### src/rtl/asoc_emu_pkg.sv
// Shared constants for the ASOC burst emulator: pattern codes,
// LFSR seed/taps and FSM state encoding.
package asoc_emu_pkg;

    localparam logic [1:0] PAT_RAMP  = 2'd0;
    localparam logic [1:0] PAT_LFSR  = 2'd1;
    localparam logic [1:0] PAT_CONST = 2'd2;
    localparam logic [1:0] PAT_EVTID = 2'd3;

    localparam logic [15:0] LFSR_SEED = 16'hACE1;
    // x^16 + x^14 + x^13 + x^11 + 1 -> bits 15, 13, 12, 10
    localparam logic [15:0] LFSR_TAPS = 16'hB400;

    localparam logic [1:0] IDLE = 2'd0;
    localparam logic [1:0] SEND = 2'd1;
    localparam logic [1:0] GAP  = 2'd2;

    function automatic logic [15:0] lfsr_next(input logic [15:0] v);
        return {v[14:0], ^(v & LFSR_TAPS)};
    endfunction

endpackage

### src/rtl/asoc_lfsr16.sv
// 16-bit Fibonacci LFSR, left shift, advances on i_en,
// synchronous reseed to LFSR_SEED.
module asoc_lfsr16
    import asoc_emu_pkg::*;
#(
    parameter int OUT_W = 12
) (
    input  logic             clk,
    input  logic             i_reseed,
    input  logic             i_en,
    output logic [OUT_W-1:0] o_data
);

    logic [15:0] r_lfsr;

    always_ff @(posedge clk) begin
        if (i_reseed) begin
            r_lfsr <= LFSR_SEED;
        end else if (i_en) begin
            r_lfsr <= lfsr_next(r_lfsr);
        end
    end

    assign o_data = r_lfsr[OUT_W-1:0];

endmodule

### src/rtl/asoc_burst_emulator.sv
// ASOC-side burst source: on trigger emits N_CH x N_SAMP samples,
// sample-major, on a valid/ready stream, then idles GAP_CYC cycles.
module asoc_burst_emulator
    import asoc_emu_pkg::*;
#(
    parameter int DATA_W  = 12,
    parameter int N_CH    = 8,
    parameter int N_SAMP  = 64,
    parameter int GAP_CYC = 4
) (
    input  logic                      clk_sys,
    input  logic                      rst_sys_n,
    input  logic                      cfg_enable,
    input  logic [1:0]                cfg_pattern,
    input  logic [DATA_W-1:0]         cfg_const,
    input  logic                      trig_in,
    output logic [DATA_W-1:0]         out_data,
    output logic [$clog2(N_CH)-1:0]   out_ch,
    output logic [$clog2(N_SAMP)-1:0] out_samp,
    output logic                      out_sof,
    output logic                      out_eof,
    output logic                      out_valid,
    input  logic                      out_ready,
    output logic                      busy,
    output logic [15:0]               evt_cnt,
    output logic [7:0]                drop_cnt
);

    localparam int CW = $clog2(N_CH);
    localparam int SW = $clog2(N_SAMP);
    localparam int GW = (GAP_CYC > 1) ? $clog2(GAP_CYC) : 1;

    localparam logic [CW-1:0] C_LAST = CW'(N_CH - 1);
    localparam logic [SW-1:0] S_LAST = SW'(N_SAMP - 1);
    localparam logic [GW-1:0] G_LAST = GW'(GAP_CYC - 1);

    logic [1:0]        r_state;
    logic [1:0]        r_pat;
    logic [DATA_W-1:0] r_const;
    logic [DATA_W-1:0] r_evt_id;
    logic [15:0]       r_evt_cnt;
    logic [7:0]        r_drop;
    logic              r_valid;
    logic              r_busy;
    logic [CW-1:0]     r_ch;
    logic [SW-1:0]     r_samp;
    logic [GW-1:0]     r_gap;

    logic              w_hs;
    logic              w_last;
    logic              w_accept;
    logic              w_first;
    logic [DATA_W-1:0] w_lfsr;
    logic [DATA_W-1:0] w_ramp;
    logic [DATA_W-1:0] w_data;

    assign w_hs     = r_valid && out_ready;
    assign w_first  = (r_ch == '0) && (r_samp == '0);
    assign w_last   = (r_ch == C_LAST) && (r_samp == S_LAST);
    assign w_accept = (r_state == IDLE) && trig_in && cfg_enable;

    // LFSR steps on every accepted beat whatever the pattern
    asoc_lfsr16 #(
        .OUT_W(DATA_W)
    ) u_lfsr (
        .clk     (clk_sys),
        .i_reseed(!rst_sys_n),
        .i_en    (w_hs),
        .o_data  (w_lfsr)
    );

    always_comb begin
        w_ramp = DATA_W'((32'(r_ch) << 8) | 32'(r_samp));
        w_data = '0;
        unique case (r_pat)
            PAT_RAMP:  w_data = w_ramp;
            PAT_LFSR:  w_data = w_lfsr;
            PAT_CONST: w_data = r_const;
            PAT_EVTID: w_data = r_evt_id;
            default:   w_data = '0;
        endcase
    end

    always_ff @(posedge clk_sys) begin
        if (!rst_sys_n) begin
            r_state   <= IDLE;
            r_pat     <= PAT_RAMP;
            r_const   <= '0;
            r_evt_id  <= '0;
            r_evt_cnt <= '0;
            r_drop    <= '0;
            r_valid   <= 1'b0;
            r_busy    <= 1'b0;
            r_ch      <= '0;
            r_samp    <= '0;
            r_gap     <= '0;
        end else begin
            if (trig_in && (r_state != IDLE) && (r_drop != 8'hFF)) begin
                r_drop <= r_drop + 8'd1;
            end
            unique case (r_state)
                IDLE: begin
                    if (w_accept) begin
                        r_pat     <= cfg_pattern;
                        r_const   <= cfg_const;
                        r_evt_id  <= r_evt_cnt[DATA_W-1:0];
                        r_evt_cnt <= r_evt_cnt + 16'd1;
                        r_ch      <= '0;
                        r_samp    <= '0;
                        r_valid   <= 1'b1;
                        r_busy    <= 1'b1;
                        r_state   <= SEND;
                    end
                end
                SEND: begin
                    if (w_hs) begin
                        if (w_last) begin
                            r_valid <= 1'b0;
                            r_ch    <= '0;
                            r_samp  <= '0;
                            r_gap   <= '0;
                            if (GAP_CYC == 0) begin
                                r_busy  <= 1'b0;
                                r_state <= IDLE;
                            end else begin
                                r_state <= GAP;
                            end
                        end else if (r_ch == C_LAST) begin
                            r_ch   <= '0;
                            r_samp <= r_samp + SW'(1);
                        end else begin
                            r_ch <= r_ch + CW'(1);
                        end
                    end
                end
                GAP: begin
                    if (r_gap == G_LAST) begin
                        r_busy  <= 1'b0;
                        r_state <= IDLE;
                    end else begin
                        r_gap <= r_gap + GW'(1);
                    end
                end
                default: begin
                    r_state <= IDLE;
                end
            endcase
        end
    end

    assign out_data  = r_valid ? w_data : '0;
    assign out_ch    = r_ch;
    assign out_samp  = r_samp;
    assign out_sof   = r_valid && w_first;
    assign out_eof   = r_valid && w_last;
    assign out_valid = r_valid;
    assign busy      = r_busy;
    assign evt_cnt   = r_evt_cnt;
    assign drop_cnt  = r_drop;

endmodule

### config.mk
export PLATFORM = asap7
export DESIGN_NAME = asoc_burst_emulator
export DESIGN_NICKNAME = d
export VERILOG_FILES = /design/src/rtl/asoc_emu_pkg.sv /design/src/rtl/asoc_lfsr16.sv /design/src/rtl/asoc_burst_emulator.sv
export SDC_FILE = /design/constraint.sdc
export NUM_CORES = 1
export LEC_CHECK = 0
export BUFFER_PORTS_ARGS = -buffer_cell BUFx2_ASAP7_75t_R
export CAP_MARGIN = 20
export CORE_ASPECT_RATIO = 1.1
export CORE_UTILIZATION = 35
export CORNER = TC
export CTS_CLUSTER_DIAMETER = 8
export DETAILED_ROUTE_END_ITERATION = 16
export PLACE_DENSITY = 0.57
export SLEW_MARGIN = 20
export SYNTH_ARGS = -nofsm -noshare
export SYNTH_HDL_FRONTEND = slang
export SYNTH_SLANG_ARGS = --single-unit
### constraint.sdc
# times in ps, capacitances in fF
create_clock -name clk_sys -period 415 [get_ports clk_sys]
set_input_delay 62.25 -clock clk_sys [delete_from_list [all_inputs] [get_ports clk_sys]]
set_output_delay 62.25 -clock clk_sys [all_outputs]
set_load 2 [all_outputs]
* Yosys cells after proc, flatten, opt, wreduce, memory -nomap -nowiden *
Index checks and enable logic that the tools add are counted.

word-level totals
  flip-flop bits (word level) = 81
  output and inout port bits = 49
  logic and storage cells = 85

cells by class
  muxes and demuxes = 27
  $add $sub $neg = 5
  reduce and logical (&&, ||, !) cells = 25
  bitwise operators = 1
  equality and inequality tests = 15

operators with widths
  kind                                                  number
  one-hot mux 12 bit (4 select lines)                   1
  two-way mux 6 bit                                     4
  adder 16 x 1 -> 16 bit (second input constant)        1
  AND reduction 4 bit                                   4
  XOR reduction 16 bit                                  1
  two-way mux 2 bit                                     7
  two-way mux 12 bit                                    1
  two-way mux 3 bit                                     4
  one-hot mux 6 bit (2 select lines)                    1
  bitwise OR 11 x 6 -> 11 bit                           1
  logical AND 1 bit                                     9
  adder 8 x 1 -> 8 bit (second input constant)          1
  equality test 2 bit (second input constant)           4
  inequality test 2 bit (second input constant)         4
  inequality test 8 bit (second input constant)         1
  nonzero test 2 bit                                    4
  adder 6 x 1 -> 6 bit (second input constant)          1
  equality test 6 bit (second input constant)           1
  logical NOT 6 bit                                     1
  one-hot mux 2 bit (3 select lines)                    1
  one-hot mux 3 bit (2 select lines)                    1
  AND reduction 3 bit                                   2
  equality test 2 x 1 -> 1 bit (second input constant)  2
  logical NOT 2 bit                                     2
  other kinds (10)                                      14

* Logic depth before layout (Yosys ltp) *
Gate-level depths: netlist (run 1).

  depth after elaboration = 5
  gate-level depth with buffers = 7

* Cells and area by module *
A second synthesis (run 1) with hierarchy kept.

unflattened totals
  cell total of the unflattened synthesis = 500
  area total of the unflattened synthesis = 60.215 µm²

by module, submodules not included
  module               times used  cells an instance  area each (µm²)  sequential area each (µm²)
  asoc_burst_emulator  1           411                49.426           18.954
  asoc_lfsr16          1           89                 10.789           4.666

* Least setup slack after synthesis (run 1) *
No wires, ideal clock.

  path type = register -> register
  start = reg r_state[1]
  end = reg r_samp[3] (netlist: out_samp[3])
  buffers on the path = 1
  slack = 142.5 ps
  clock period less this slack = 272.5 ps
  cell stages (with the launch flop) = 7
  arrival = 252.2 ps
  cell sequence = DFFHQNx1 INVx1 OR4x1 BUFx2 AO221x1 XNOR2x2 AND3x1

on the way
  cells in the longest elaborated chain, start to end = 5

ends and longest elaborated chain
  what                                    line                                                   text
  from (decl)                             asoc_burst_emulator.sv:37                              logic [1:0] r_state;
  from (signal assigned)                  asoc_burst_emulator.sv:86                              r_state <= IDLE;
  from (signal assigned)                  asoc_burst_emulator.sv:112                             r_state <= SEND;
  from (signal assigned)                  asoc_burst_emulator.sv:124                             r_state <= IDLE;
  logical NOT 2 bit                       asoc_burst_emulator.sv:60, asoc_burst_emulator.sv:101
  logical AND 1 bit (2 in series)         asoc_burst_emulator.sv:60                              assign w_accept = (r_state == IDLE) && trig_in && cfg_enable;
  inequality test 2 bit (no source line)  --
  AND reduction 4 bit (no source line)    --
  to (signal assigned)                    asoc_burst_emulator.sv:130                             r_samp <= r_samp + SW'(1);
  to (decl)                               asoc_burst_emulator.sv:46                              logic [SW-1:0] r_samp;

Parallel ways exist; a longest one is shown, timed or not.
A chain may end at the register's enable or synchronous reset.

* Final worst setup path (run 1) *
  start = reg r_pat[1]
  end = out out_data[3]

on the way
  cells in the longest elaborated chain, start to end = 3

ends and longest elaborated chain
  what                                               line                        text
  from (decl)                                        asoc_burst_emulator.sv:38   logic [1:0] r_pat;
  from (signal assigned)                             asoc_burst_emulator.sv:104  r_pat <= cfg_pattern;
  equality test 2 bit, or another cell as far along  asoc_burst_emulator.sv:75   unique case (r_pat)
  one-hot mux 12 bit (4 select lines) *              asoc_burst_emulator.sv:75
  two-way mux 12 bit *                               asoc_burst_emulator.sv:151  assign out_data = r_valid ? w_data : '0;
  to (decl)                                          asoc_burst_emulator.sv:17   output logic [DATA_W-1:0] out_data,

Every way passes the cells marked *; elsewhere a longest branch is shown, timed or not.

==> impl_results.md, run 1 <==
* CTS tree: built
* Port Buf Inserts at 67
* Multi-input gate area at approximately 30 µm²
* P per Cell Area at approximately 6900 mW/mm²
* Highest-count cells in the layout ignoring fill and taps: 81 x DFFHQNx1, 67 x INVx1, 67 x BUFx2
* Vias in the first global route at ~4000
* Worst-path clk slew at ~28 ps
* Synth Net Count at about 490
* Setup crit end kind: output pin
* Worst Path Max Fanout at 15
* Syn avg cell area at approximately 0.12 µm²
* Clk buf depth at 2
* Num CTS Buffers at 9
* First-pass GRT wire length at slightly below 2 mm
* GPL Wtd Cong at roughly 0.56
* Via Count at around 4200
* WL per Instance at around 2.0 µm
* Rel. slew slack at 0.627
* Status: completed
* Number of I/O pins at approximately 70
* Nets at approximately 540
* Highest Signal Layer: M5
* FFs w/ async S/R, synth at 0
* CP Class: flop to output pin
* Leading area contributor after synthesis: DFFHQNx1
* Fin Clk Skew at ~3.6 ps
* Final wirelength at between 1 and 1.5 mm
* Final setup violation count at 0
* Post-route clock period utilization at 0.946
* Via density at approximately 6.7
* RSZ-0062 raised after global routing: no
* Core region area at roughly 160 µm²
* MaxCap Viol Count at 0
* Peak VDD IR at 1770 µV
* Syn-to-layout area delta at 12.9%
* # hold bufs at CTS at 0
* Ant. Diodes at 0
* Post-synthesis cell type count at 27
* Crit path time final at between 300 and 400 ps
* DIE AREA at between 200 and 250 µm²
* Critical path required time at 353 ps
* Most common cell after layout, fill and taps aside: DFFHQNx1
* WL M4 at around 100 µm
* Grt total ovfl at 0
* Hpwl dp at 904 µm
* Pin count of the biggest net entering global routing at 46
* Clock latency on the worst-skew pair at about 64 ps
* DRC at 0
* Filler cells at 841
* Min Hold Slack at ~25 ps
* # rows at between 40 and 50
* DIE WIDTH at between 10 and 15 µm
* Setup Total Neg Slack at 0 ps
* Worst setup SP type: flop
* Max-slew violation count at 0
* Worst-margin pin slew at ~120 ps
* Initial DRC Count at 138
* Ys Warns at 1
* Fin. Hold Viols at 0
* Sequential cell area fraction in the yosys report at 0.404
* Min-delay worst type: input port to flop
* Initial Util at 0.361
* Post-DRT Antenna Nets at 0
* First drt pass iteration count at 4
* Synth top area share at 0.404
* Cts repair resizes at 0
* H-tree lvl count at 3
* Die Y at approximately 16 µm
* Setup Fix Bufs, Post-CTS at 0
* M2 Routed Length at approximately 530 µm
* # clock sinks at just over 80
* Share of cells above drive strength 1 at 0.366
* Root buf cell: BUFx4
* M3 Routed Length at ~570 µm
* Static Leak at 62.0 nW
* Total GRT Usage at 0.0685
* Cell Area, Synth at roughly 60 µm²
* Top cells by area, synth: DFFHQNx1 40%, OA211x2 12%, NAND2x1 9.4%
* Reg area at around 24 µm²
* Main synth FF type: DFFHQNx1
* Synth Register Bits at 81
* F_max at 2.55 GHz
* CP arrival at roughly 330 ps
* Mapped Cells at ~470
[sequential cells by signal (all words and copies together), names as in the netlist]
| name | count |
|---|---|
| out_samp | 6 |
| r_pat | 2 |
| evt_cnt | 16 |
| drop_cnt | 8 |
| busy | 1 |
| out_valid | 1 |
| out_ch | 3 |
| r_const | 12 |
| u_lfsr.r_lfsr | 16 |
| r_gap | 2 |
| r_evt_id | 12 |
| r_state | 2 |
[cells by family after synthesis]
kind of cell,after synthesis,share of synthesized area
flip-flops,81,0.404
XOR/XNOR,10,0.0277
AND/OR/NAND/NOR,169,0.261
buffers and inverters,99,0.0917
AO/OA/AOI/OAI,114,0.216
[metal layers]
metal  up-vias  GRT usage
M1        1706          -
M2        2247      0.156
M3         187      0.128
M4          40     0.0291
M5           0     0.0223
M6           0          0
M7           -          0
[Yosys cell counts (all sizes together) (2+ instances only)]
library cell  number
BUF               32
OA21              16
AOI21              6
OAI21              9
XNOR2             10
NOR2              10
OR4               10
OA211             60
AO21              18
NAND2             64
DFFHQN            81
OR2                5
AND3              25
OR3               30
AND4               8
AND2              13
INV               67
OAI22              2
OR5                4
[power breakdown]
group / switching, mW / internal, mW / total (mW)
registers: 0.00745 / 0.241 / 0.248
clock network: 0.0866 / 0.0654 / 0.152
logic: 0.0311 / 0.0268 / 0.0579
[final cells by class]
type	instances	area share
flip-flops and latches	81	0.358
well taps	98	0.0433
repair buffers	71	0.0810
clock buffers	11	0.0201
inverters	67	0.0444
multi-input cells	293	0.447
clock inverters	5	0.00662
[critical path: stages (launching register included)]
cell	delay (ps)
DFFHQNx1	97
INVx1	59
OA211x2	61
OA21x2	25
BUFx2	22
[per-stage QoR]
step | utilization | total power [mW] | cell area [µm²] | setup slack [ps] | std cells
finish | 0.407 | 0.458 | 66.0 | 22.4 | 626
global route | 0.407 | 0.474 | 66.0 | 4.35 | 626
CTS | 0.407 | 0.462 | 66.0 | 17.3 | 626
floorplan | - | 0.307 | 58.5 | 142 | 473
detailed placement | 0.396 | 0.316 | 64.3 | 95.7 | 610
global placement | 0.396 | 0.316 | 64.3 | 93.4 | 610
[final timing paths]
path / from / end / slack [ps] / cells past startpoint
min: cfg_const[6] / r_const[6]$_SDFFE_PN0P_ / 25 / 2
min reg2reg: drop_cnt[7]$_SDFFE_PN0P_ / drop_cnt[7]$_SDFFE_PN0P_ / 57 / 1
max: r_pat[1]$_SDFFE_PN0P_ / out_data[3] / 22 / 4
max reg2reg: r_state[0]$_SDFFE_PN0P_ / evt_cnt[14]$_SDFFE_PN0P_ / 107 / 5
No activity file was read; power rests on OpenSTA's default activity.
==> inputs of run 2 (changes only) <==
--- a/config.mk
+++ b/config.mk
@@ -8,6 +8,7 @@
 export BUFFER_PORTS_ARGS = -buffer_cell BUFx2_ASAP7_75t_R
 export CAP_MARGIN = 20
 export CORE_ASPECT_RATIO = 1.1
+export CORE_MARGIN = 2.5
 export CORE_UTILIZATION = 35
 export CORNER = TC
 export CTS_CLUSTER_DIAMETER = 8
==> impl_results.md, run 2 (same netlist as run 1, synthesis figures left out) <==
* Fin. Hold Viols at 0 (unchanged)
* First-pass GRT wire length at 2.05 mm (was 1.96 mm)
* Setup crit end kind: output pin (unchanged)
* Final setup violation count at 0 (unchanged)
* Number of I/O pins at 68 (unchanged)
* CP arrival at 332 ps (was 330 ps)
* Root buf cell: BUFx4 (unchanged)
* Hpwl dp at 1.00 mm (was 904 µm)
* Filler cells at 857 (was 841)
* Critical path required time at 353 ps (about the same)
* Cells on worst reg2reg path at 5 (unchanged)
* Fin Clk Skew at 3.93 ps (was 3.61 ps)
* F_max at 2.54 GHz (was 2.55 GHz)
* WL per Instance at 2.16 µm (was 1.97 µm)
* Worst setup SP type: flop (unchanged)
* Status: completed (unchanged)
* Num CTS Buffers at 9 (unchanged)
* Total GRT Usage at 0.0499 (was 0.0685)
* Final worst setup slack at 20.8 ps (was 22.4 ps)
* H-tree lvl count at 3 (unchanged)
* Core Util, Final at 0.411 (was 0.407)
* Via Count at 4237 (was 4180)
* # rows at 49 (unchanged)
* RSZ-0062 raised after global routing: no (unchanged)
* CTS tree: built (unchanged)
* Post-DRT Antenna Nets at 0 (unchanged)
* Min Hold Slack at 26.4 ps (was 25.5 ps)
* First drt pass iteration count at 4 (unchanged)
* Grt total ovfl at 0 (unchanged)
* Final wirelength at 1.35 mm (was 1.23 mm)
* DRC at 0 (unchanged)
* Syn-to-layout area delta at 14.0% (was 12.9%)
* Die Y at 18.6 µm (was 15.6 µm)
* Highest-count cells in the layout ignoring fill and taps: 81 x DFFHQNx1, 67 x INVx1, 67 x BUFx2 (unchanged)
* Peak VDD IR at 1940 µV (was 1770 µV)
* Setup Fix Bufs, Post-CTS at 0 (unchanged)
* Crit path time final at 394 ps (was 393 ps)
* Clk buf depth at 2 (unchanged)
* DIE AREA at 322 µm² (was 223 µm²)
* Nets at 542 (unchanged)
* Initial Util at 0.361 (unchanged)
* Worst-path clk slew at 26 ps (was 28 ps)
* Rel. slew slack at 0.621 (was 0.627)
* Cts repair resizes at 0 (unchanged)
* Post-route clock period utilization at 0.950 (was 0.946)
* Final instance area at 66.7 µm² (was 66.0 µm²)
* Worst Path Max Fanout at 15 (unchanged)
* DIE WIDTH at 17.3 µm (was 14.3 µm)
* Hold depth at 2 (unchanged)
* Vias in the first global route at 3870 (was 3984)
* Slowest cell delay on critical path at 96 ps (was 97 ps)
* Max-slew violation count at 0 (unchanged)
* Static Leak at 63.2 nW (was 62.0 nW)
* Pre-CTS WS at 92.4 ps (was 95.7 ps)
* # hold bufs at CTS at 0 (unchanged)
* GPL Wtd Cong at 0.552 (was 0.557)
* Share of cells above drive strength 1 at 0.364 (was 0.366)
* Setup Total Neg Slack at 0 ps (unchanged)
* Pin count of the biggest net entering global routing at 63 (was 46)
* Crit path cell chain: INVx1 > OA211x2 > OA21x2 > BUFx2 (unchanged)
* P per Cell Area at 7590 mW/mm² (was 6940 mW/mm²)
* Port Buf Inserts at 67 (unchanged)
* Ant. Diodes at 0 (unchanged)
* CP max-delay cell: DFFHQNx1 (unchanged)
* Min-delay worst type: input port to flop (unchanged)
* MaxCap Viol Count at 0 (unchanged)
* # clock sinks at 81 (unchanged)
* Most common cell after layout, fill and taps aside: DFFHQNx1 (unchanged)
* Via density at 6.78 (was 6.68)
* Worst-margin pin slew at 121 ps (was 120 ps)
* Initial DRC Count at 159 (was 138)
* Core region area at 162 µm² (unchanged)
* Clock latency on the worst-skew pair at 65 ps (was 64 ps)
* CP Class: flop to output pin (unchanged)
* Placed cell areas at 64.2 µm² (was 64.3 µm²)
-- run 2: final cells by class --
class	instances	area, µm²	area share
well taps	98	2.86	0.0428
inverters	67	2.93	0.0439
clock inverters	1	0.0729	0.00109
repair buffers	71	5.29	0.0793
clock buffers	14	2.41	0.0361
flip-flops and latches	81	23.6	0.354
multi-input cells	293	29.5	0.443
-- run 2: worst paths after layout --
check | from | to | slack [ps]
worst max-delay path | r_pat[1]$_SDFFE_PN0P_ | out_data[3] | 21
worst max register to register | r_state[0]$_SDFFE_PN0P_ | r_const[0]$_SDFFE_PN0P_ | 97
worst min register to register | drop_cnt[7]$_SDFFE_PN0P_ | drop_cnt[7]$_SDFFE_PN0P_ | 57
worst min-delay path | cfg_const[11] | r_const[11]$_SDFFE_PN0P_ | 26
-- run 2: where the power goes --
group,leakage (nW),internal (mW),switching (mW)
Combinational,41.8,0.0267,0.0311
Clock,3.50,0.118,0.0819
Sequential,17.9,0.241,0.00763
Total,63.2,0.386,0.121
-- run 2: metrics by stage --
stage | power (mW) | instances
CTS | 0.509 | 625
floorplan | 0.307 | 473
global placement | 0.316 | 610
global route | 0.520 | 625
detailed placement | 0.317 | 610
finish | 0.506 | 625
-- run 2: critical path: cells and delay by family (launching register included) --
family,cells,cell delay [ps]
DFF,1,96
AOI/OAI and AO/OA,2,88
buffers and inverters,2,82
-- run 2: routing by layer --
layer / share of wire / routed length, µm / vias to the layer above / track usage
M1: - / - / 1704 / -
M2: 0.41 / 551 / 2277 / 0.109
M3: 0.43 / 574 / 217 / 0.0868
M4: 0.13 / 170 / 39 / 0.0331
M5: 0.039 / 52 / 0 / 0.0168
M6: 0 / 0 / 0 / 0
M7: 0 / 0 / - / 0
